This run uses the ASAP7 PDK with modified .lib files. The gates' delay, capacitance and power values were changed, so the results differ from those of the original ASAP7. The other PDK files (.lef, .gds, wire RC) are unchanged.

`config.mk`:
```
export PLATFORM = asap7
export DESIGN_NAME = vga_timing_gen
export DESIGN_NICKNAME = d
export VERILOG_FILES = /design/src/rtl/vga_timing_pkg.sv /design/src/rtl/vga_axis_counter.sv /design/src/rtl/vga_timing_gen.sv
export SDC_FILE = /design/constraint.sdc
export NUM_CORES = 1
export LEC_CHECK = 0
export BC_NLDM_LIB_FILES = /design/modified/asap7sc7p5t_AO_RVT_FF_nldm_211120.lib /design/modified/asap7sc7p5t_INVBUF_RVT_FF_nldm_220122.lib /design/modified/asap7sc7p5t_OA_RVT_FF_nldm_211120.lib /design/modified/asap7sc7p5t_SIMPLE_RVT_FF_nldm_211120.lib /design/modified/asap7sc7p5t_SEQ_RVT_FF_nldm_220123.lib
export BUFFER_PORTS_ARGS = -buffer_cell BUFx3_ASAP7_75t_R
export CELL_PAD_IN_SITES_DETAIL_PLACEMENT = 1
export CELL_PAD_IN_SITES_GLOBAL_PLACEMENT = 1
export CORE_MARGIN = 1
export CORE_UTILIZATION = 49
export CORNER = BC
export DETAILED_ROUTE_END_ITERATION = 6
export GPL_TIMING_DRIVEN = 0
export PLACE_DENSITY = 0.82
export SYNTH_ARGS = -nofsm -noshare
export SYNTH_HDL_FRONTEND = slang
export SYNTH_SLANG_ARGS = --single-unit
```
`constraint.sdc`:
```
# times in ps, capacitances in fF
create_clock -name clk_25mhz -period 350 [get_ports clk_25mhz]
set_input_delay 35 -clock clk_25mhz [delete_from_list [all_inputs] [get_ports clk_25mhz]]
set_output_delay 35 -clock clk_25mhz [all_outputs]
set_load 10 [all_outputs]
```
`src/rtl/vga_timing_pkg.sv`:
```
// Shared types and default 640x480@60 constants for the VGA raster timing generator.
package vga_timing_pkg;

  typedef enum logic [1:0] {
    PH_SYNC = 2'd0,
    PH_BP   = 2'd1,
    PH_ACT  = 2'd2,
    PH_FP   = 2'd3
  } phase_e;

  // Per-pixel video flags carried through the read-latency alignment pipeline.
  typedef struct packed {
    logic hsync;
    logic vsync;
    logic act;
    logic win;
    logic fstart;
    logic lstart;
  } video_flags_t;

  localparam int DEF_H_SYNC = 96;
  localparam int DEF_H_BP   = 48;
  localparam int DEF_H_ACT  = 640;
  localparam int DEF_H_FP   = 16;
  localparam int DEF_V_SYNC = 2;
  localparam int DEF_V_BP   = 33;
  localparam int DEF_V_ACT  = 480;
  localparam int DEF_V_FP   = 10;

endpackage

```
`src/rtl/vga_axis_counter.sv`:
```
// One raster axis: position counter plus its SYNC/BP/ACT/FP phase, both advanced by step.
module vga_axis_counter
  import vga_timing_pkg::*;
#(
  parameter int SYNC = DEF_H_SYNC,
  parameter int BP   = DEF_H_BP,
  parameter int ACT  = DEF_H_ACT,
  parameter int FP   = DEF_H_FP,
  parameter int CW   = 10
) (
  input  logic          clk_25mhz,
  input  logic          rst_n,
  input  logic          step,
  output logic [CW-1:0] count,
  output phase_e        phase,
  output logic          wrap
);

  localparam int TOT = SYNC + BP + ACT + FP;

  phase_e phase_d;

  assign wrap = step && (count == CW'(TOT - 1));

  always_ff @(posedge clk_25mhz or negedge rst_n) begin
    if (!rst_n) begin
      count <= '0;
    end else if (step) begin
      count <= wrap ? '0 : count + 1'b1;
    end
  end

  always_ff @(posedge clk_25mhz or negedge rst_n) begin
    if (!rst_n) begin
      phase <= PH_SYNC;
    end else begin
      phase <= phase_d;
    end
  end

  // Phase changes on the step that leaves the last count of the current phase.
  always_comb begin
    phase_d = phase;
    if (step) begin
      if (count == CW'(TOT - 1)) begin
        phase_d = PH_SYNC;
      end else if (count == CW'(SYNC - 1)) begin
        phase_d = PH_BP;
      end else if (count == CW'(SYNC + BP - 1)) begin
        phase_d = PH_ACT;
      end else if (count == CW'(SYNC + BP + ACT - 1)) begin
        phase_d = PH_FP;
      end
    end
  end

endmodule

```
`src/rtl/vga_timing_gen.sv`:
```
// Parametrised VGA raster timing: syncs, active/window enables and a replicated framebuffer
// read address, with the video flags delayed to line up with RAM read data.
module vga_timing_gen
  import vga_timing_pkg::*;
#(
  parameter int H_SYNC      = DEF_H_SYNC,
  parameter int H_BP        = DEF_H_BP,
  parameter int H_ACT       = DEF_H_ACT,
  parameter int H_FP        = DEF_H_FP,
  parameter int V_SYNC      = DEF_V_SYNC,
  parameter int V_BP        = DEF_V_BP,
  parameter int V_ACT       = DEF_V_ACT,
  parameter int V_FP        = DEF_V_FP,
  parameter int SYNC_POL    = 0,
  parameter int WIN_W       = 400,
  parameter int WIN_H       = 328,
  parameter int SCALE_SHIFT = 1,
  parameter int AW          = 16,
  parameter int RD_LAT      = 1
) (
  input  logic          clk_25mhz,
  input  logic          rst_n,
  input  logic          en,
  input  logic [9:0]    win_x0,
  input  logic [9:0]    win_y0,
  output logic          htb_en,
  output logic          ltb_en,
  output logic          xs_en,
  output logic          xs_t_en,
  output logic [9:0]    cnt_h,
  output logic [9:0]    cnt_l,
  output logic [AW-1:0] rd_addr,
  output logic          frame_start,
  output logic          line_start
);

  localparam int H_START = H_SYNC + H_BP;
  localparam int V_START = V_SYNC + V_BP;
  localparam logic SYNC_ON = (SYNC_POL != 0);
  localparam video_flags_t FLAGS_RST = '{hsync: ~SYNC_ON, vsync: ~SYNC_ON, act: 1'b0,
                                         win: 1'b0, fstart: 1'b0, lstart: 1'b0};
  localparam int SW = (SCALE_SHIFT > 0) ? SCALE_SHIFT : 1;
  localparam logic [SW-1:0] SUB_MAX = SW'((1 << SCALE_SHIFT) - 1);
  localparam logic [AW-1:0] ROW_W = AW'(WIN_W >> SCALE_SHIFT);

  phase_e       h_phase;
  phase_e       v_phase;
  logic         h_wrap;
  logic         v_wrap;
  logic         at_origin;
  logic [9:0]   wx0_q;
  logic [9:0]   wy0_q;
  logic [11:0]  hx;
  logic [11:0]  vy;
  logic [11:0]  x_end;
  logic [11:0]  y_end;
  logic [11:0]  x_lim;
  logic         act_h;
  logic         act_v;
  logic         in_win;
  logic         x_last;
  logic [AW-1:0] line_base;
  logic [AW-1:0] x_cnt;
  logic [SW-1:0] x_sub;
  logic [SW-1:0] y_sub;
  video_flags_t flags_d;
  video_flags_t pipe [RD_LAT+1];

  vga_axis_counter #(
    .SYNC(H_SYNC), .BP(H_BP), .ACT(H_ACT), .FP(H_FP), .CW(10)
  ) u_h_axis (
    .clk_25mhz(clk_25mhz), .rst_n(rst_n), .step(en),
    .count(cnt_h), .phase(h_phase), .wrap(h_wrap)
  );

  vga_axis_counter #(
    .SYNC(V_SYNC), .BP(V_BP), .ACT(V_ACT), .FP(V_FP), .CW(10)
  ) u_v_axis (
    .clk_25mhz(clk_25mhz), .rst_n(rst_n), .step(h_wrap),
    .count(cnt_l), .phase(v_phase), .wrap(v_wrap)
  );

  // at_origin marks raster position (0,0); it survives en = 0 because it only moves on steps.
  always_ff @(posedge clk_25mhz or negedge rst_n) begin
    if (!rst_n) begin
      at_origin <= 1'b1;
      wx0_q     <= '0;
      wy0_q     <= '0;
    end else if (en) begin
      at_origin <= v_wrap;
      if (at_origin) begin
        wx0_q <= win_x0;
        wy0_q <= win_y0;
      end
    end
  end

  assign act_h  = (h_phase == PH_ACT);
  assign act_v  = (v_phase == PH_ACT);
  assign hx     = {2'b00, cnt_h} - 12'(H_START);
  assign vy     = {2'b00, cnt_l} - 12'(V_START);
  assign x_end  = {2'b00, wx0_q} + 12'(WIN_W);
  assign y_end  = {2'b00, wy0_q} + 12'(WIN_H);
  assign x_lim  = (x_end > 12'(H_ACT)) ? 12'(H_ACT) : x_end;
  assign in_win = act_h && act_v && (hx >= {2'b00, wx0_q}) && (hx < x_end)
                  && (vy >= {2'b00, wy0_q}) && (vy < y_end);
  assign x_last = (hx == x_lim - 12'd1);

  // Address of the pixel at the current position is registered, so it appears one clock later.
  always_ff @(posedge clk_25mhz or negedge rst_n) begin
    if (!rst_n) begin
      rd_addr   <= '0;
      line_base <= '0;
      x_cnt     <= '0;
      x_sub     <= '0;
      y_sub     <= '0;
    end else if (en) begin
      if (at_origin) begin
        line_base <= '0;
        x_cnt     <= '0;
        x_sub     <= '0;
        y_sub     <= '0;
      end else if (in_win) begin
        rd_addr <= line_base + x_cnt;
        if (x_last) begin
          x_cnt <= '0;
          x_sub <= '0;
          if (y_sub == SUB_MAX) begin
            y_sub     <= '0;
            line_base <= line_base + ROW_W;
          end else begin
            y_sub <= y_sub + 1'b1;
          end
        end else if (x_sub == SUB_MAX) begin
          x_sub <= '0;
          x_cnt <= x_cnt + 1'b1;
        end else begin
          x_sub <= x_sub + 1'b1;
        end
      end
    end
  end

  always_comb begin
    flags_d = FLAGS_RST;
    if (en) begin
      flags_d.hsync  = (h_phase == PH_SYNC) ? SYNC_ON : ~SYNC_ON;
      flags_d.vsync  = (v_phase == PH_SYNC) ? SYNC_ON : ~SYNC_ON;
      flags_d.act    = act_h && act_v;
      flags_d.win    = in_win;
      flags_d.fstart = at_origin;
      flags_d.lstart = (cnt_h == 10'd0);
    end
  end

  // Stage 0 lines up with rd_addr; RD_LAT more stages line up with the RAM read data.
  always_ff @(posedge clk_25mhz or negedge rst_n) begin
    if (!rst_n) begin
      for (int i = 0; i <= RD_LAT; i++) pipe[i] <= FLAGS_RST;
    end else begin
      pipe[0] <= flags_d;
      for (int i = 1; i <= RD_LAT; i++) pipe[i] <= pipe[i-1];
    end
  end

  assign htb_en      = pipe[RD_LAT].hsync;
  assign ltb_en      = pipe[RD_LAT].vsync;
  assign xs_en       = pipe[RD_LAT].act;
  assign xs_t_en     = pipe[RD_LAT].win;
  assign frame_start = pipe[RD_LAT].fstart;
  assign line_start  = pipe[RD_LAT].lstart;

endmodule

```
`asap7_excerpts/config.mk`:
```
# From asap7/config.mk (excerpt)
# A value set with ?= is a default, which the design's own settings replace.
export DONT_USE_CELLS          = *x1p*_ASAP7* *xp*_ASAP7*
export DONT_USE_CELLS          += SDF* ICG*
export PLACE_DENSITY ?= 0.60
export MIN_ROUTING_LAYER       ?= M2
export MIN_CLK_ROUTING_LAYER   ?= M4
export MAX_ROUTING_LAYER       ?= M7
```
`asap7_excerpts/tech.lef`:
```
# From asap7/lef/asap7_tech_1x_201209.lef (excerpt)
LAYER M2
  TYPE ROUTING ;
  DIRECTION HORIZONTAL ;
  WIDTH 0.018 ;
  PITCH 0.045 0.036 ;
END M2
LAYER M3
  TYPE ROUTING ;
  DIRECTION VERTICAL ;
  PITCH 0.036 ;
  WIDTH 0.018 ;
END M3
LAYER M4
  TYPE ROUTING ;
  DIRECTION HORIZONTAL ;
  PITCH 0.048 ;
  WIDTH 0.024 ;
END M4
LAYER M5
  TYPE ROUTING ;
  DIRECTION VERTICAL ;
  PITCH 0.048 ;
  WIDTH 0.024 ;
END M5
LAYER M6
  TYPE ROUTING ;
  DIRECTION HORIZONTAL ;
  PITCH 0.064 ;
  WIDTH 0.032 ;
END M6
LAYER M7
  TYPE ROUTING ;
  DIRECTION VERTICAL ;
  PITCH 0.064 ;
  WIDTH 0.032 ;
  TYPE ROUTING ;
  DIRECTION VERTICAL ;
END M7
# From asap7/lef/asap7sc7p5t_28_R_1x_220121a.lef (excerpt)
SITE asap7sc7p5t
  CLASS CORE ;
  SIZE 0.054 BY 0.270 ;
END asap7sc7p5t
```
`asap7_excerpts/setRC.tcl`:
```
# From asap7/setRC.tcl (excerpt)
# kohm/um and fF/um, for estimates until the routed wires are extracted.
set_layer_rc -layer M2 -resistance 4.62311E-02 -capacitance 1.84542E-01
set_layer_rc -layer M3 -resistance 3.63251E-02 -capacitance 1.53955E-01
set_layer_rc -layer M4 -resistance 2.03083E-02 -capacitance 1.89434E-01
set_layer_rc -layer M5 -resistance 1.93005E-02 -capacitance 1.71593E-01
set_layer_rc -layer M6 -resistance 1.18619E-02 -capacitance 1.76146E-01
set_layer_rc -layer M7 -resistance 1.25311E-02 -capacitance 1.47030E-01
set_wire_rc -signal -resistance 3.23151E-02 -capacitance 1.73323E-01
set_wire_rc -clock -resistance 5.13971E-02 -capacitance 1.44549E-01
```
`asap7_excerpts/modified/cells.lib`:
```
/* modified .lib: these are not the original PDK's values */
/* Excerpt of the modified library that the flow read. It holds, for a selection of cell families,
   the type with the most instances after synthesis (run 1). It also covers part of the worst setup
   path after synthesis (run 1). Delay tables are given for some arcs of that path, cut to the rows
   and columns near its slews and loads. Of an arc's conditions, only those that set its delay on
   the path are kept. Further tables are examples, with their first few index points only. All files
   have the units and conditions of the first. Everything else is left out. */
/* /design/modified/asap7sc7p5t_AO_RVT_FF_nldm_211120.lib (modified) */
library (asap7sc7p5t_AO_RVT_FF_nldm_211120) {
  delay_model : table_lookup;
  capacitive_load_unit (1,ff);
  leakage_power_unit : "1pW";
  time_unit : "1ps";
  voltage_unit : "1V";
  input_threshold_pct_fall : 50;
  input_threshold_pct_rise : 50;
  nom_voltage : 0.77;
  output_threshold_pct_fall : 50;
  output_threshold_pct_rise : 50;
  slew_lower_threshold_pct_fall : 10;
  slew_lower_threshold_pct_rise : 10;
  slew_upper_threshold_pct_fall : 90;
  slew_upper_threshold_pct_rise : 90;
  lu_table_template (delay_template_7x7_x1) {
    variable_1 : input_net_transition;
    variable_2 : total_output_net_capacitance;
  }
  power_lut_template (power_template_7x7_x1) {
    variable_1 : input_transition_time;
    variable_2 : total_output_net_capacitance;
  }
  cell (AO21x1_ASAP7_75t_R) {
    area : 0.08748;
    leakage_power () {
      value : 123.843;
    }
    pin (Y) {
      direction : output;
      function : "(A1 * A2) + (B)";
      timing () {
        related_pin : "A2";
        timing_sense : positive_unate;
        timing_type : combinational;
        cell_rise (delay_template_7x7_x1) {
          index_1 ("20, 40, 80");
          index_2 ("0.72, 1.44");
          values ( \
            "17.8565, 20.458", \
            "20.8798, 23.4665", \
            "24.9668, 27.6013" \
          );
        }
      }
      internal_power () {
        related_pin : "B";
        when : "(!A1 * !A2)";
        rise_power (power_template_7x7_x1) {
          index_1 ("5, 10");
          index_2 ("0.72, 1.44");
          values ( \
            "0.110861, 0.116076", \
            "0.105538, 0.10983" \
          );
        }
      }
    }
    pin (A1) {
      direction : input;
      capacitance : 0.657208;
    }
    pin (A2) {
      direction : input;
      capacitance : 0.672223;
    }
    pin (B) {
      direction : input;
      capacitance : 0.672531;
    }
  }
}
/* /design/modified/asap7sc7p5t_INVBUF_RVT_FF_nldm_220122.lib (modified) */
library (asap7sc7p5t_INVBUF_RVT_FF_nldm_211120) {
  lu_table_template (delay_template_7x7_x1) {
    variable_1 : input_net_transition;
    variable_2 : total_output_net_capacitance;
  }
  cell (BUFx2_ASAP7_75t_R) {
    area : 0.0729;
    leakage_power () {
      value : 180.046;
    }
    pin (Y) {
      direction : output;
      function : "A";
    }
    pin (A) {
      direction : input;
      capacitance : 0.432782;
    }
  }
  cell (BUFx6f_ASAP7_75t_R) {
    area : 0.1458;
    pin (Y) {
      direction : output;
      function : "A";
      timing () {
        related_pin : "A";
        timing_sense : positive_unate;
        timing_type : combinational;
        cell_rise (delay_template_7x7_x1) {
          index_1 ("5, 10, 20, 40");
          index_2 ("5.76, 11.52, 23.04");
          values ( \
            "10.689, 13.1271, 17.6051", \
            "11.9896, 14.4066, 18.8827", \
            "14.1101, 16.5375, 21.0408", \
            "17.0326, 19.5209, 24.0226" \
          );
        }
      }
    }
    pin (A) {
      direction : input;
      capacitance : 0.99987;
    }
  }
  cell (INVx1_ASAP7_75t_R) {
    area : 0.04374;
    leakage_power () {
      value : 48.9243;
    }
    pin (Y) {
      direction : output;
      function : "!A";
      timing () {
        related_pin : "A";
        timing_sense : negative_unate;
        timing_type : combinational;
        cell_fall (delay_template_7x7_x1) {
          index_1 ("5, 10, 20");
          index_2 ("5.76, 11.52");
          values ( \
            "12.1354, 21.9818", \
            "13.3012, 23.1292", \
            "15.7244, 25.4822" \
          );
        }
      }
    }
    pin (A) {
      direction : input;
      capacitance : 0.587996;
    }
  }
}
/* /design/modified/asap7sc7p5t_OA_RVT_FF_nldm_211120.lib (modified) */
library (asap7sc7p5t_OA_RVT_FF_nldm_211120) {
  lu_table_template (delay_template_7x7_x1) {
    variable_1 : input_net_transition;
    variable_2 : total_output_net_capacitance;
  }
  cell (OA22x2_ASAP7_75t_R) {
    area : 0.1458;
    pin (Y) {
      direction : output;
      function : "(A1 * B1) + (A1 * B2) + (A2 * B1) + (A2 * B2)";
      timing () {
        related_pin : "A2";
        timing_sense : positive_unate;
        timing_type : combinational;
        when : "(!A1 * B1 * !B2)";
        cell_fall (delay_template_7x7_x1) {
          index_1 ("10, 20");
          index_2 ("1.44, 2.88");
          values ( \
            "19.9747, 22.7057", \
            "23.0556, 25.7782" \
          );
        }
      }
    }
    pin (A1) {
      direction : input;
      capacitance : 0.494759;
    }
    pin (A2) {
      direction : input;
      capacitance : 0.526169;
    }
    pin (B1) {
      direction : input;
      capacitance : 0.456194;
    }
    pin (B2) {
      direction : input;
      capacitance : 0.500747;
    }
  }
  cell (OAI21x1_ASAP7_75t_R) {
    area : 0.11664;
    leakage_power () {
      value : 201.464;
    }
    pin (Y) {
      direction : output;
      function : "(!A1 * !A2) + (!B)";
    }
    pin (A1) {
      direction : input;
      capacitance : 1.00376;
    }
    pin (A2) {
      direction : input;
      capacitance : 0.873925;
    }
    pin (B) {
      direction : input;
      capacitance : 1.1169;
    }
  }
}
/* /design/modified/asap7sc7p5t_SIMPLE_RVT_FF_nldm_211120.lib (modified) */
library (asap7sc7p5t_SIMPLE_RVT_FF_nldm_250407) {
  lu_table_template (delay_template_7x7) {
    variable_1 : input_net_transition;
    variable_2 : total_output_net_capacitance;
  }
  power_lut_template (power_template_7x7) {
    variable_1 : input_transition_time;
    variable_2 : total_output_net_capacitance;
  }
  cell (AND3x1_ASAP7_75t_R) {
    area : 0.08748;
    cell_leakage_power : 89.6304;
    leakage_power () {
      value : 89.6304;
    }
    pin (Y) {
      direction : output;
      function : "(A * B * C)";
    }
    pin (A) {
      direction : input;
      capacitance : 0.653322;
    }
    pin (B) {
      direction : input;
      capacitance : 0.612447;
    }
    pin (C) {
      direction : input;
      capacitance : 0.645417;
    }
  }
  cell (AND3x4_ASAP7_75t_R) {
    area : 0.20412;
    pin (Y) {
      direction : output;
      function : "(A * B * C)";
      timing () {
        related_pin : "C";
        timing_sense : positive_unate;
        timing_type : combinational;
        cell_rise (delay_template_7x7) {
          index_1 ("5, 10, 20");
          index_2 ("2.88, 5.76");
          values ( \
            "23.9129, 27.309", \
            "24.9066, 28.3035", \
            "26.5365, 29.9297" \
          );
        }
      }
    }
    pin (A) {
      direction : input;
      capacitance : 1.08526;
    }
    pin (B) {
      direction : input;
      capacitance : 1.04071;
    }
    pin (C) {
      direction : input;
      capacitance : 1.07619;
    }
  }
  cell (MAJx2_ASAP7_75t_R) {
    area : 0.13122;
    cell_leakage_power : 144.297;
    leakage_power () {
      value : 144.297;
    }
    pin (Y) {
      direction : output;
      function : "(A * B) + (A * C) + (B * C)";
      timing () {
        related_pin : "A";
        timing_sense : positive_unate;
        timing_type : combinational;
        cell_rise (delay_template_7x7) {
          index_1 ("5, 10, 20");
          index_2 ("1.44, 2.88");
          values ( \
            "17.5831, 20.3034", \
            "19.1113, 21.8274", \
            "22.1342, 24.8423" \
          );
        }
      }
    }
    pin (A) {
      direction : input;
      capacitance : 0.554475;
    }
    pin (B) {
      direction : input;
      capacitance : 1.05059;
    }
    pin (C) {
      direction : input;
      capacitance : 0.90473;
    }
  }
  cell (NAND2x1_ASAP7_75t_R) {
    area : 0.08748;
    cell_leakage_power : 80.3251;
    leakage_power () {
      value : 80.3251;
    }
    pin (Y) {
      direction : output;
      function : "(!A) + (!B)";
      timing () {
        related_pin : "A";
        timing_sense : negative_unate;
        timing_type : combinational;
        cell_rise (delay_template_7x7) {
          index_1 ("5, 10");
          index_2 ("0.72, 1.44, 2.88");
          values ( \
            "4.88561, 6.14704, 8.59906", \
            "5.91821, 7.18717, 9.65588" \
          );
        }
      }
    }
    pin (A) {
      direction : input;
      capacitance : 1.20846;
    }
    pin (B) {
      direction : input;
      capacitance : 1.21022;
    }
  }
  cell (NOR2x1_ASAP7_75t_R) {
    area : 0.08748;
    cell_leakage_power : 77.9839;
    leakage_power () {
      value : 77.9839;
    }
    pin (Y) {
      direction : output;
      function : "(!A * !B)";
      timing () {
        related_pin : "A";
        timing_sense : negative_unate;
        timing_type : combinational;
        cell_rise (delay_template_7x7) {
          index_1 ("5, 10, 20");
          index_2 ("0.72, 1.44, 2.88");
          values ( \
            "7.41358, 9.47765, 13.5147", \
            "8.74522, 10.8752, 14.9324", \
            "10.4608, 13.0003, 17.5085" \
          );
        }
      }
    }
    pin (A) {
      direction : input;
      capacitance : 0.849763;
    }
    pin (B) {
      direction : input;
      capacitance : 0.861268;
    }
  }
  cell (OR3x1_ASAP7_75t_R) {
    area : 0.08748;
    cell_leakage_power : 102.657;
    leakage_power () {
      value : 102.657;
    }
    pin (Y) {
      direction : output;
      function : "(A) + (B) + (C)";
      timing () {
        related_pin : "A";
        timing_sense : positive_unate;
        timing_type : combinational;
        cell_rise (delay_template_7x7) {
          index_1 ("5, 10");
          index_2 ("0.72, 1.44");
          values ( \
            "9.78582, 11.8248", \
            "11.1644, 13.2059" \
          );
        }
      }
    }
    pin (A) {
      direction : input;
      capacitance : 0.607936;
    }
    pin (B) {
      direction : input;
      capacitance : 0.570264;
    }
    pin (C) {
      direction : input;
      capacitance : 0.601029;
    }
  }
  cell (TIEHIx1_ASAP7_75t_R) {
    area : 0.04374;
    cell_leakage_power : 0.934034;
    leakage_power () {
      value : 0.934034;
    }
    pin (H) {
      direction : output;
      function : "1";
    }
  }
  cell (XNOR2x2_ASAP7_75t_R) {
    area : 0.16038;
    cell_leakage_power : 189.869;
    leakage_power () {
      value : 189.869;
    }
    pin (Y) {
      direction : output;
      function : "(A * B) + (!A * !B)";
      timing () {
        related_pin : "A";
        timing_sense : non_unate;
        timing_type : combinational;
        cell_rise (delay_template_7x7) {
          index_1 ("5, 10, 20");
          index_2 ("1.44, 2.88");
          values ( \
            "13.8927, 15.4118", \
            "14.6668, 16.1895", \
            "16.0216, 17.5425" \
          );
        }
      }
      internal_power () {
        related_pin : "B";
        rise_power (power_template_7x7) {
          index_1 ("5, 10");
          index_2 ("1.44, 2.88, 5.76");
          values ( \
            "1.10188, 1.11927, 1.13403", \
            "1.09136, 1.10771, 1.12337" \
          );
        }
      }
    }
    pin (A) {
      direction : input;
      capacitance : 0.952371;
    }
    pin (B) {
      direction : input;
      capacitance : 0.892619;
    }
  }
}
/* /design/modified/asap7sc7p5t_SEQ_RVT_FF_nldm_220123.lib (modified) */
library (asap7sc7p5t_SEQ_RVT_FF_nldm_220123) {
  lu_table_template (delay_template_7x7) {
    variable_1 : input_net_transition;
    variable_2 : total_output_net_capacitance;
  }
  power_lut_template (passive_power_template_7x1) {
    variable_1 : input_transition_time;
  }
  cell (DFFASRHQNx1_ASAP7_75t_R) {
    area : 0.37908;
    leakage_power () {
      value : 379.435;
    }
    pin (QN) {
      direction : output;
      function : "IQN";
      timing () {
        related_pin : "CLK";
        timing_sense : non_unate;
        timing_type : rising_edge;
        cell_rise (delay_template_7x7) {
          index_1 ("5, 10");
          index_2 ("0.72, 1.44");
          values ( \
            "41.0077, 44.9281", \
            "42.6895, 46.6211" \
          );
        }
      }
    }
    pin (CLK) {
      direction : input;
      capacitance : 0.503152;
      internal_power () {
        when : "(!D * !RESETN * !SETN * !QN)";
        rise_power (passive_power_template_7x1) {
          index_1 ("5, 10, 20");
          values ( \
            "0.34119, 0.336253, 0.331471" \
          );
        }
      }
    }
    pin (D) {
      direction : input;
      capacitance : 0.623429;
    }
    pin (RESETN) {
      direction : input;
      capacitance : 0.802909;
    }
    pin (SETN) {
      direction : input;
      capacitance : 1.16446;
    }
    ff (IQN,IQNN) {
      clear : "!SETN";
      clocked_on : "CLK";
      next_state : "!D";
      preset : "!RESETN";
    }
  }
}
```
Results with the modified .lib:
# ---- Cells and area after synthesis (run 1), for the excerpt's cell types
# cell count area_um2
set synth_cells_by_type {}
lappend synth_cells_by_type {DFFASRHQNx1 104 39.424}
lappend synth_cells_by_type {INVx1 100 4.374}
lappend synth_cells_by_type {BUFx2 59 4.301}
lappend synth_cells_by_type {AO21x1 57 4.986}
lappend synth_cells_by_type {NOR2x1 52 4.549}
lappend synth_cells_by_type {AND3x1 44 3.849}
lappend synth_cells_by_type {XNOR2x2 42 6.736}
lappend synth_cells_by_type {NAND2x1 34 2.974}
lappend synth_cells_by_type {OR3x1 33 2.887}
lappend synth_cells_by_type {OAI21x1 30 3.499}
lappend synth_cells_by_type {MAJx2 12 1.575}
lappend synth_cells_by_type {BUFx6f 6 0.875}
lappend synth_cells_by_type {OA22x2 4 0.583}
lappend synth_cells_by_type {AND3x4 1 0.204}
lappend synth_cells_by_type {TIEHIx1 1 0.044}
lappend synth_cells_by_type {{other types (35)} 269 32.236}
lappend synth_cells_by_type {total 848 113.097}

# ---- Slew, load and delay along the worst setup path after synthesis (run 1)
# OpenSTA, ideal clock, no wires.
dict set report synth_path_start {
  path_type {register to register}
  launch_clk_at_ps 0.0
}
# cell pins edge_in_out input_slew_ps fanout load_cap_fF arc_delay_ps out_arrival_ps
set synth_path_arcs {}
lappend synth_path_arcs {DFFASRHQNx1 CLK->QN rise->rise 0.0 2 0.87 40.2 40.2}
lappend synth_path_arcs {BUFx3 A->Y rise->rise 16.1 10 6.82 16.9 57.0}
lappend synth_path_arcs {INVx1 A->Y rise->fall 14.0 3 11.03 23.2 80.2}
lappend synth_path_arcs {AO221x1 A2->Y fall->fall 40.9 1 0.60 29.6 109.9}
lappend synth_path_arcs {AO221x1 B1->Y fall->fall 9.7 3 2.10 27.6 137.4}
lappend synth_path_arcs {OA22x2 A2->Y fall->fall 18.0 1 0.60 20.8 158.3}
lappend synth_path_arcs {AO221x1 B1->Y fall->fall 7.0 1 0.56 21.1 179.4}
lappend synth_path_arcs {AO221x2 B2->Y fall->fall 9.0 2 2.03 29.5 209.0}
lappend synth_path_arcs {AOI211x1 A1->Y fall->rise 13.3 3 2.40 19.8 228.8}
lappend synth_path_arcs {AO21x1 A2->Y rise->rise 31.9 1 1.00 20.7 249.5}
lappend synth_path_arcs {BUFx6f A->Y rise->rise 11.1 7 7.79 13.1 262.5}
lappend synth_path_arcs {AND3x4 C->Y rise->rise 9.3 5 4.60 26.8 289.3}
lappend synth_path_arcs {BUFx12f A->Y rise->rise 15.1 10 6.57 12.3 301.6}
lappend synth_path_arcs {AO21x2 A1->Y rise->rise 6.4 1 0.62 15.5 317.1}
dict set report synth_path_end {
  arrival_ps 317.1
  t_required_ps 333.7
  slack_ps 16.6
}

Results with the modified .lib:
==> flow_metrics.tcl, run 1 <==
set metrics [dict create \
    ys_seq_area_share_pct 34.9 \
    fin_area_um2 129 \
    p_per_area_mw_per_mm2 9090 \
    synth.avg_cell_area_um2 0.133 \
    n_antenna_cell 0 \
    routed_wl_um 2330 \
    vias 8155 \
    async_flop_share_pct 100 \
    max_slew_margin_pct 60.1 \
    yosysMostFrequentCell "DFFASRHQNx1" \
    regArea_um2 39.4 \
    die_h_um 17.2 \
    hold_slack_ps 0.268 \
    syn_inst 848 \
    r2r_slack_ps 8 \
    rsz0062_at_grt "false" \
    endpoint "x_cnt[10]" \
    max_freq_mhz 2920 \
    multiInputGateArea_um2 61.3 \
    syn2layout_area_growth_pct 14.3 \
    peakVddDrop_v 0.00388 \
    fin_nets 1062 \
    skew_ps 4.04 \
    fin_crit_sh_pct 97.7 \
    clkSinkCount 104 \
    drive_above_1_share_pct 36.4 \
    r2r_cells 15 \
    start_kind "register" \
    die_x_um 17.2 \
    root_buffer "BUFx4" \
    grt_overflow 0 \
    coreArea_um2 225 \
    ys_seq_elements 104 \
    drt_first_pass_iters 4 \
    power.leakage_uw 0.142 \
    fin_setup_tns_ps 0 \
    drc 0 \
    io_buffer_count 63 \
    rr_endpoint "x_cnt[10]" \
    wl_m3_um 1230 \
    m2_length_um 910 \
    ios 65 \
    cp_data_arrival_time_ps 377 \
    viasPerCell 7.07 \
    finalHoldViolCount 0 \
    synth_area_leaders "DFFASRHQNx1 35%, XNOR2x2 6.0%, AO21x1 4.4%" \
    setup_viol 0 \
    place_ws_ps 5.90 \
    yosys_warnings 1 \
    r2r_start "wx0_q[1]" \
    cts_tree "done" \
    grt_pass1_wl_um 3750 \
    yosys.area.top_type "DFFASRHQNx1" \
    fin_crit_ps 342 \
    yosysUniqueCellTypes 50 \
    globalplace.congestion 0.564 \
    worstPathRequired_ps 385 \
    placed_area_um2 127 \
    netlist_area_um2 113 \
    drtIter0Drc 223 \
    crit_fanout 10 \
    crit_type "reg -> reg" \
    wl_m4_um 138 \
    synth.top_cell.area_share_pct 34.9 \
    start_util_pct 50.4 \
    fp-row-count 55 \
    wl_per_cell_um 2.02 \
    n_fill_cell 1675 \
    end_kind "register" \
    cts.htree.levels 3 \
    top_layer "M5" \
    dieArea_um2 296 \
    yosys-top-cells-count "104 x DFFASRHQNx1, 100 x INVx1, 59 x BUFx2" \
    clock_latency_ps 41 \
    grt_pass1_vias 7715 \
    postRouteAntennaNets 0 \
    drv_cap 0 \
    clk_pin_slew_ps 21 \
    outcome "completed" \
    hpwl_um 1780 \
    crit_path_start "wx0_q[1]" \
    report.final.slew_viol_count 0 \
    min_path_type "in -> async" \
    grt_usage_pct 9.58 \
    worst_slew_pin_slew_ps 128 \
    grt_max_degree 57 \
    yosys_most_used_dff "DFFASRHQNx1" \
    numCtsBuffers 9 \
    clockBufferDepth 2 \
    worst_slack_ps 7.97 \
]
## how the worst min path moves through the flow
stage                    from     endpoint  slack (ps)  depth (start not counted)
floorplan               rst_n    at_origin           6                          0
global placement      pipe[7]  frame_start          32                          1
detailed placement    pipe[7]  frame_start          32                          1
CTS                 win_x0[6]     wx0_q[6]           1                          2
global route        win_x0[4]     wx0_q[4]        0.06                          2
finish                  rst_n     wy0_q[5]         0.3                          2
## report_power, final
group | internal (µW) | total, µW | switching (µW)
registers | 381 | 386 | 4.58
logic | 232 | 559 | 327
clock network | 79.8 | 230 | 151
total | 693 | 1180 | 482
## kinds of logic (layout without fill, tap and decap cells)
family          after synthesis  count (layout)  synth area share, %
simple gates                258             258                 21.0
compound gates              226             226                 23.1
buf+inv                     186             278                 10.9
flops                       104             104                 34.9
xor+xnor                     61              61                 8.68
fa+ha+maj                    12              12                 1.39
other cells                   1             104               0.0387
## repair_timing
action                                  CTS  global route
endpoints found under the hold margin     5             4
setup buffers                             0             8
gates resized for setup                   0             7
hold buffers                              1             4
endpoints found under the setup margin    0            26
## state kept, by name, summed over array words and instances, names as in the netlist, 2 cells and up
name and count:
rd_addr 16, x_cnt 16, line_base 13, u_h_axis.count 10, u_v_axis.count 10, wx0_q 10, wy0_q 10, pipe 6
u_h_axis.phase 2, u_v_axis.phase 2
## cells in the final DEF, fill, tap and decap left out, types with 6 or more instances in the layout
master	Yosys	final
NOR2x1	52	52
BUFx6f	6	7
AO21x2	10	12
AND3x1	44	44
MAJx2	12	12
OAI21x1	30	30
OA21x2	28	28
AO221x1	19	19
AO32x1	6	6
OA211x2	19	19
OR5x1	7	7
XNOR2x2	42	42
BUFx2	59	61
BUFx4	3	12
BUFx3	9	85
OR3x1	33	32
TIEHIx1	1	104
XOR2x2	17	17
AND4x1	13	13
AOI21x1	26	26
AOI211x1	7	7
NAND2x1	34	34
OR4x1	9	9
AO21x1	57	55
DFFASRHQNx1	104	104
OR2x2	19	19
AND2x2	32	32
INVx1	100	100
## worst max-delay path, stage by stage, from the launching register on
cell         delay, ps
DFFASRHQNx1         45
BUFx3               16
AND4x1              26
BUFx3               16
OA21x2              17
BUFx3               15
NAND2x1              4
AO221x1             21
OR5x1               31
OR5x1               38
AND2x2              23
BUFx12f             12
BUFx3               19
OAI21x1             10
AOI21x1             10
AO21x2              21
## metrics by stage
stage / power [µW] / instances / utilization, %
3_5_place_dp: 953 / 1125 / 56.4
4_1_cts: 1180 / 1141 / 57.1
5_1_grt: 1210 / 1153 / 57.6
6_report: 1180 / 1153 / 57.6
2_1_floorplan: 861 / 951 / -
3_3_place_gp: 949 / 1124 / 56.3
## cell type report
class	count	area share, %
timing repair buffer	77	5.33
tap	110	2.48
clock buffer	12	0.913
inverter	101	3.43
buffer	85	6.21
sequential	104	30.5
clock inverter	3	0.214
multi-input combinational	557	47.4
tie	104	3.52
## layer usage
| layer | global-route usage, % | vias up |
|---|---|---|
| M1 | - | 3143 |
| M2 | 21.8 | 4641 |
| M3 | 20.8 | 324 |
| M4 | 1.92 | 47 |
| M5 | 1.76 | 0 |
| M6 | 0 | 0 |
| M7 | 0 | - |
(Power assumes the default switching activity.)
==> run 2, diff against run 1 <==
--- a/config.mk
+++ b/config.mk
@@ -10,11 +10,11 @@
 export CELL_PAD_IN_SITES_DETAIL_PLACEMENT = 1
 export CELL_PAD_IN_SITES_GLOBAL_PLACEMENT = 1
 export CORE_MARGIN = 1
-export CORE_UTILIZATION = 49
+export CORE_UTILIZATION = 45
 export CORNER = BC
 export DETAILED_ROUTE_END_ITERATION = 6
 export GPL_TIMING_DRIVEN = 0
-export PLACE_DENSITY = 0.82
+export PLACE_DENSITY = 0.8
 export SYNTH_ARGS = -nofsm -noshare
 export SYNTH_HDL_FRONTEND = slang
 export SYNTH_SLANG_ARGS = --single-unit
==> constraint.sdc (replaced) <==
# times in ps, capacitances in fF
create_clock -name clk_25mhz -period 310 [get_ports clk_25mhz]
set_input_delay 31 -clock clk_25mhz [delete_from_list [all_inputs] [get_ports clk_25mhz]]
set_output_delay 31 -clock clk_25mhz [all_outputs]
set_load 10 [all_outputs]
Results with the modified .lib:
==> run 2 against run 1 <==
Clock power rose by 56%; the run now ends with setup timing unresolved; flip-flop and latch count unchanged; critical path depth down 2; via count is 3.3% higher; maximum frequency grew 3.9%; critical endpoint is now line_base[11].
==> flow_metrics.tcl, run 2 (synthesis results as in run 1) <==
set metrics [dict create \
    start_kind "register" \
    p_per_area_mw_per_mm2 10500 \
    max_freq_mhz 3040 \
    root_buffer "BUFx4" \
    path_delay_family "compound AO/OA/AOI/OAI gates" \
    end_kind "register" \
    postRouteAntennaNets 0 \
    wl_m3_um 1320 \
    cts.htree.levels 3 \
    r2r_cells 13 \
    start_util_pct 45.6 \
    die_x_um 17.9 \
    final_util_pct 55.3 \
    dieArea_um2 319 \
    violations "setup timing" \
    fp-row-count 58 \
    multiInputGateArea_um2 62.0 \
    worstPathRequired_ps 334 \
    drv_cap 0 \
    rsz0062_at_grt "true" \
    fin_nets 1107 \
    clk_pin_slew_ps 20 \
    layout_common_cells "104 x DFFASRHQNx1, 104 x TIEHIx1, 97 x INVx1, 92 x BUFx3, 75 x BUFx2" \
    drtIter0Drc 148 \
    worst_slew_pin_slew_ps 137 \
    power.total_uw 1440 \
    max_slew_margin_pct 57.2 \
    cp_common_cell "AO221x1" \
    syn2layout_area_growth_pct 21.1 \
    crit_fanout 10 \
    wl_m4_um 164 \
    cp_data_arrival_time_ps 353 \
    drive_above_1_share_pct 39.9 \
    ios 65 \
    cpPeakStageDelay_ps 51 \
    skew_ps 3.93 \
    coreArea_um2 248 \
    cts_tree "done" \
    regArea_um2 39.4 \
    grt_overflow 0 \
    setup_viol 47 \
    grt_usage_pct 9.33 \
    grt_max_degree 57 \
    drc 0 \
    die_h_um 17.9 \
    fin_crit_sh_pct 106 \
    crit_type "reg -> reg" \
    numCtsBuffers 9 \
    m2_length_um 937 \
    n_fill_cell 1783 \
    viasPerCell 6.99 \
    peakVddDrop_v 0.00399 \
    top_regs "rd_addr x16, x_cnt x16, line_base x13" \
    grt_pass1_vias 7939 \
    vias 8425 \
    io_buffer_count 63 \
    clkSinkCount 104 \
    power.leakage_uw 0.162 \
    finalHoldViolCount 0 \
    crit_chain "BUFx6f > AND2x4 > AO221x1 > AO221x1 > OA22x2 > AO221x1 > AO221x2 > AOI211x1 > BUFx3 > AND2x4 > AND4x1 > BUFx6f > AO221x1" \
    clockBufferDepth 2 \
    wl_per_cell_um 2.04 \
    fin_crit_ps 329 \
    min_path_type "in -> reg" \
    clock_latency_ps 41 \
    globalplace.congestion 0.549 \
    routed_wl_um 2460 \
    n_antenna_cell 0 \
    hpwl_um 1770 \
    crit_cells 13 \
    worst_slack_ps -19.1 \
    holdPathStages 3 \
    crit_buf_inv 3 \
    cp_slowest_cell "DFFASRHQNx1" \
    drt_first_pass_iters 4 \
    report.final.slew_viol_count 0 \
    grt_pass1_wl_um 3960 \
    place_ws_ps -30.7 \
    outcome "complete, but fails checks" \
]
run 2: cell type report:
class	instances	share of cell area (%)
Buffer	84	6.30
Clock buffer	15	1.73
Clock inverter	1	0.0532
Inverter	101	3.27
Multi-Input combinational cell	557	45.3
Sequential cell	104	28.8
Tap cell	116	2.47
Tie cell	104	3.32
Timing Repair Buffer	123	8.79
run 2: final timing paths:
check,from,slack (ps),end
worst max-delay path,u_v_axis.count[2],-19,line_base[11]
worst min-delay path,win_y0[4],8,wy0_q[4]
worst max register to register,u_v_axis.count[2],-19,line_base[11]
worst min register to register,pipe[7],30,frame_start
max in group asynchronous,rst_n,220,at_origin
min in group asynchronous,rst_n,9,u_v_axis.count[5]
run 2: power breakdown:
group          total, µW  switching, µW  internal [µW]
registers            436           5.16            430
clock network        359            170            189
logic                647            374            273
total               1440            549            892
run 2: worst register-to-register path, stage by stage (launching register included):
cell and delay (ps):
DFFASRHQNx1 51, BUFx6f 15, AND2x4 16, AO221x1 24, AO221x1 29, OA22x2 21, AO221x1 22, AO221x2 31
AOI211x1 16, BUFx3 14, AND2x4 16, AND4x1 24, BUFx6f 13, AO221x1 22
run 2: layer usage:
metal  up-vias  part of all wire, %  global-route usage [%]
M2        4794                   38                    21.2
M7           -                    0                       0
M5           0                  1.5                    1.69
M3         361                   54                    20.7
M6           0                    0                       0
M1        3233                    -                       -
M4          37                  6.7                    1.61
run 2: through the flow:
| step | hold WS [ps] | instances | TNS, ps | instance area (µm²) |
|---|---|---|---|---|
| 2_1_floorplan | 2.37 | 951 | -126 | 118 |
| 3_3_place_gp | 31.7 | 1130 | -865 | 127 |
| 3_5_place_dp | 31.9 | 1131 | -899 | 127 |
| 4_1_cts | 1.70 | 1201 | -612 | 136 |
| 5_1_grt | 4.67 | 1205 | -1057 | 137 |
| 6_report | 7.87 | 1205 | -676 | 137 |
run 2: timing repair:
item,in CTS,in global routing
endpoints found under the hold margin,29,1
endpoints found under the setup margin,46,47
setup buffers,29,3
gates cloned,3,1
pin swaps,14,15
resized for setup,48,8
hold buffers,23,1
==> run 3, diff against run 2 <==
--- a/config.mk
+++ b/config.mk
@@ -12,9 +12,11 @@
 export CORE_MARGIN = 1
 export CORE_UTILIZATION = 45
 export CORNER = BC
+export CTS_CLUSTER_SIZE = 14
 export DETAILED_ROUTE_END_ITERATION = 6
 export GPL_TIMING_DRIVEN = 0
 export PLACE_DENSITY = 0.8
+export SETUP_SLACK_MARGIN = 10.0
 export SYNTH_ARGS = -nofsm -noshare
 export SYNTH_HDL_FRONTEND = slang
 export SYNTH_SLANG_ARGS = --single-unit
Results with the modified .lib:
==> run 3 against run 2 <==
Setup slack got worse by 5.5 ps; clock power is 8.1% lower; the run still ends with setup timing unresolved; largest power group unchanged; first-iteration DRC count up 37%; critical path type unchanged; combinational power barely moved; largest cell class unchanged.
==> flow_metrics.tcl, run 3 (synthesis results as in run 1) <==
set metrics [dict create \
    outcome "complete, but fails checks" \
    violations "setup timing" \
    p_per_area_mw_per_mm2 10200 \
    viasPerCell 7.06 \
    vias 8591 \
    worstPathRequired_ps 336 \
    fin_nets 1118 \
    top_regs "rd_addr x16, x_cnt x16, line_base x13" \
    grt_usage_pct 9.54 \
    routed_wl_um 2500 \
    n_antenna_cell 0 \
    crit_fanout 5 \
    multiInputGateArea_um2 62.0 \
    max_freq_mhz 2990 \
    drive_above_1_share_pct 40.6 \
    wl_m4_um 165 \
    root_buffer "BUFx4" \
    final_util_pct 55.6 \
    power.leakage_uw 0.164 \
    worst_slack_ps -24.6 \
    drv_cap 0 \
    cp_data_arrival_time_ps 360 \
    clk_pin_slew_ps 20 \
    clkSinkCount 104 \
    grt_max_degree 61 \
    numCtsBuffers 9 \
    fp-row-count 58 \
    placed_area_um2 127 \
    drt_first_pass_iters 4 \
    grt_pass1_vias 8118 \
    fin_crit_ps 335 \
    cts.htree.levels 3 \
    finalHoldViolCount 0 \
    fin_area_um2 138 \
    layout_common_cells "104 x DFFASRHQNx1, 104 x TIEHIx1, 102 x BUFx3, 96 x INVx1, 72 x BUFx2" \
    min_path_type "in -> async" \
    wl_m3_um 1340 \
    globalRoutem4Util_pct 1.55 \
    ios 65 \
    clock_latency_ps 41 \
    grt_pass1_wl_um 4020 \
    drc 0 \
    drtIter0Drc 203 \
    grt_overflow 0 \
    crit_type "reg -> reg" \
    m2_usage_pct 21.6 \
    m2_length_um 948 \
    regArea_um2 39.4 \
    start_kind "register" \
    setup_viol 47 \
    wl_per_cell_um 2.05 \
    start_util_pct 45.6 \
    clockBufferDepth 2 \
    end_kind "register" \
    postRouteAntennaNets 0 \
    worst_slew_pin_slew_ps 107 \
    fin_crit_sh_pct 108 \
    n_fill_cell 1774 \
    coreArea_um2 248 \
    hpwl_um 1750 \
    die_x_um 17.9 \
    max_slew_margin_pct 66.5 \
    report.final.slew_viol_count 0 \
    dieArea_um2 319 \
    grt_use_m3_pct 21.2 \
    io_buffer_count 63 \
    rsz0062_at_grt "true" \
    globalplace.congestion 0.544 \
    fin_setup_tns_ps -773 \
    peakVddDrop_v 0.00403 \
    busiest_layer "M2" \
    syn2layout_area_growth_pct 21.7 \
    die_h_um 17.9 \
    cts_tree "done" \
    skew_ps 3.71 \
]
## run 3: layout make-up
cell class	count	area share (%)
buffer	85	6.36
clock buffer	14	1.45
clock inverter	2	0.106
inverter	101	3.26
multi-input combinational	557	45.0
sequential	104	28.6
tap	116	2.46
tie	104	3.30
timing repair buffer	133	9.38
## run 3: final timing paths
check,startpoint,endpoint,slack [ps],cells past startpoint
hold / removal,rst_n,rd_addr[12],2,2
setup reg to reg,wy0_q[0],x_cnt[13],-25,13
max in group asynchronous,rst_n,pipe[11],211,3
hold reg to reg,pipe[8],xs_t_en,32,1
min in group clk_25mhz,win_x0[4],wx0_q[4],7,3
setup / recovery,wy0_q[0],x_cnt[13],-25,13
## run 3: critical path, stage by stage (launching register included)
cell and delay (ps):
DFFASRHQNx1 56, AND2x2 26, AO221x1 23, AO221x1 28
OA22x2 20, AO221x1 23, AO221x2 31, AOI211x1 15
BUFx3 13, AO21x1 15, BUFx6f 12, AND3x4 26
BUFx12f 12, AO21x2 16
## run 3: per-stage QoR
step	hold slack, ps	setup slack (ps)	std cells	total power [µW]
floorplan	2.37	-7.90	951	973
finish	2.38	-24.6	1216	1410
CTS	3.62	-21.4	1215	1410
global route	0.905	-33.8	1216	1450
detailed placement	32.2	-29.3	1131	1070
global placement	31.7	-28.6	1130	1070
## run 3: timing repair
action / in CTS / in global routing
endpoints found under the hold margin: 52 / 0
setup buffers: 40 / 1
setup endpoints to repair: 47 / 47
gates resized for setup: 42 / 4
hold buffers: 22 / 0
gates cloned: 6 / 0
pin swaps: 16 / 18
## run 3: report_power, final
part           switching, µW  internal [µW]  total, µW
sequential              5.23            430        436
clock                    172            158        330
combinational            372            272        644
## run 3: metal layers
layer / vias up / share of wire [%]
M1: 3255 / -
M2: 4908 / 38
M3: 390 / 54
M4: 38 / 6.6
M5: 0 / 1.6
M6: 0 / 0
M7: - / 0
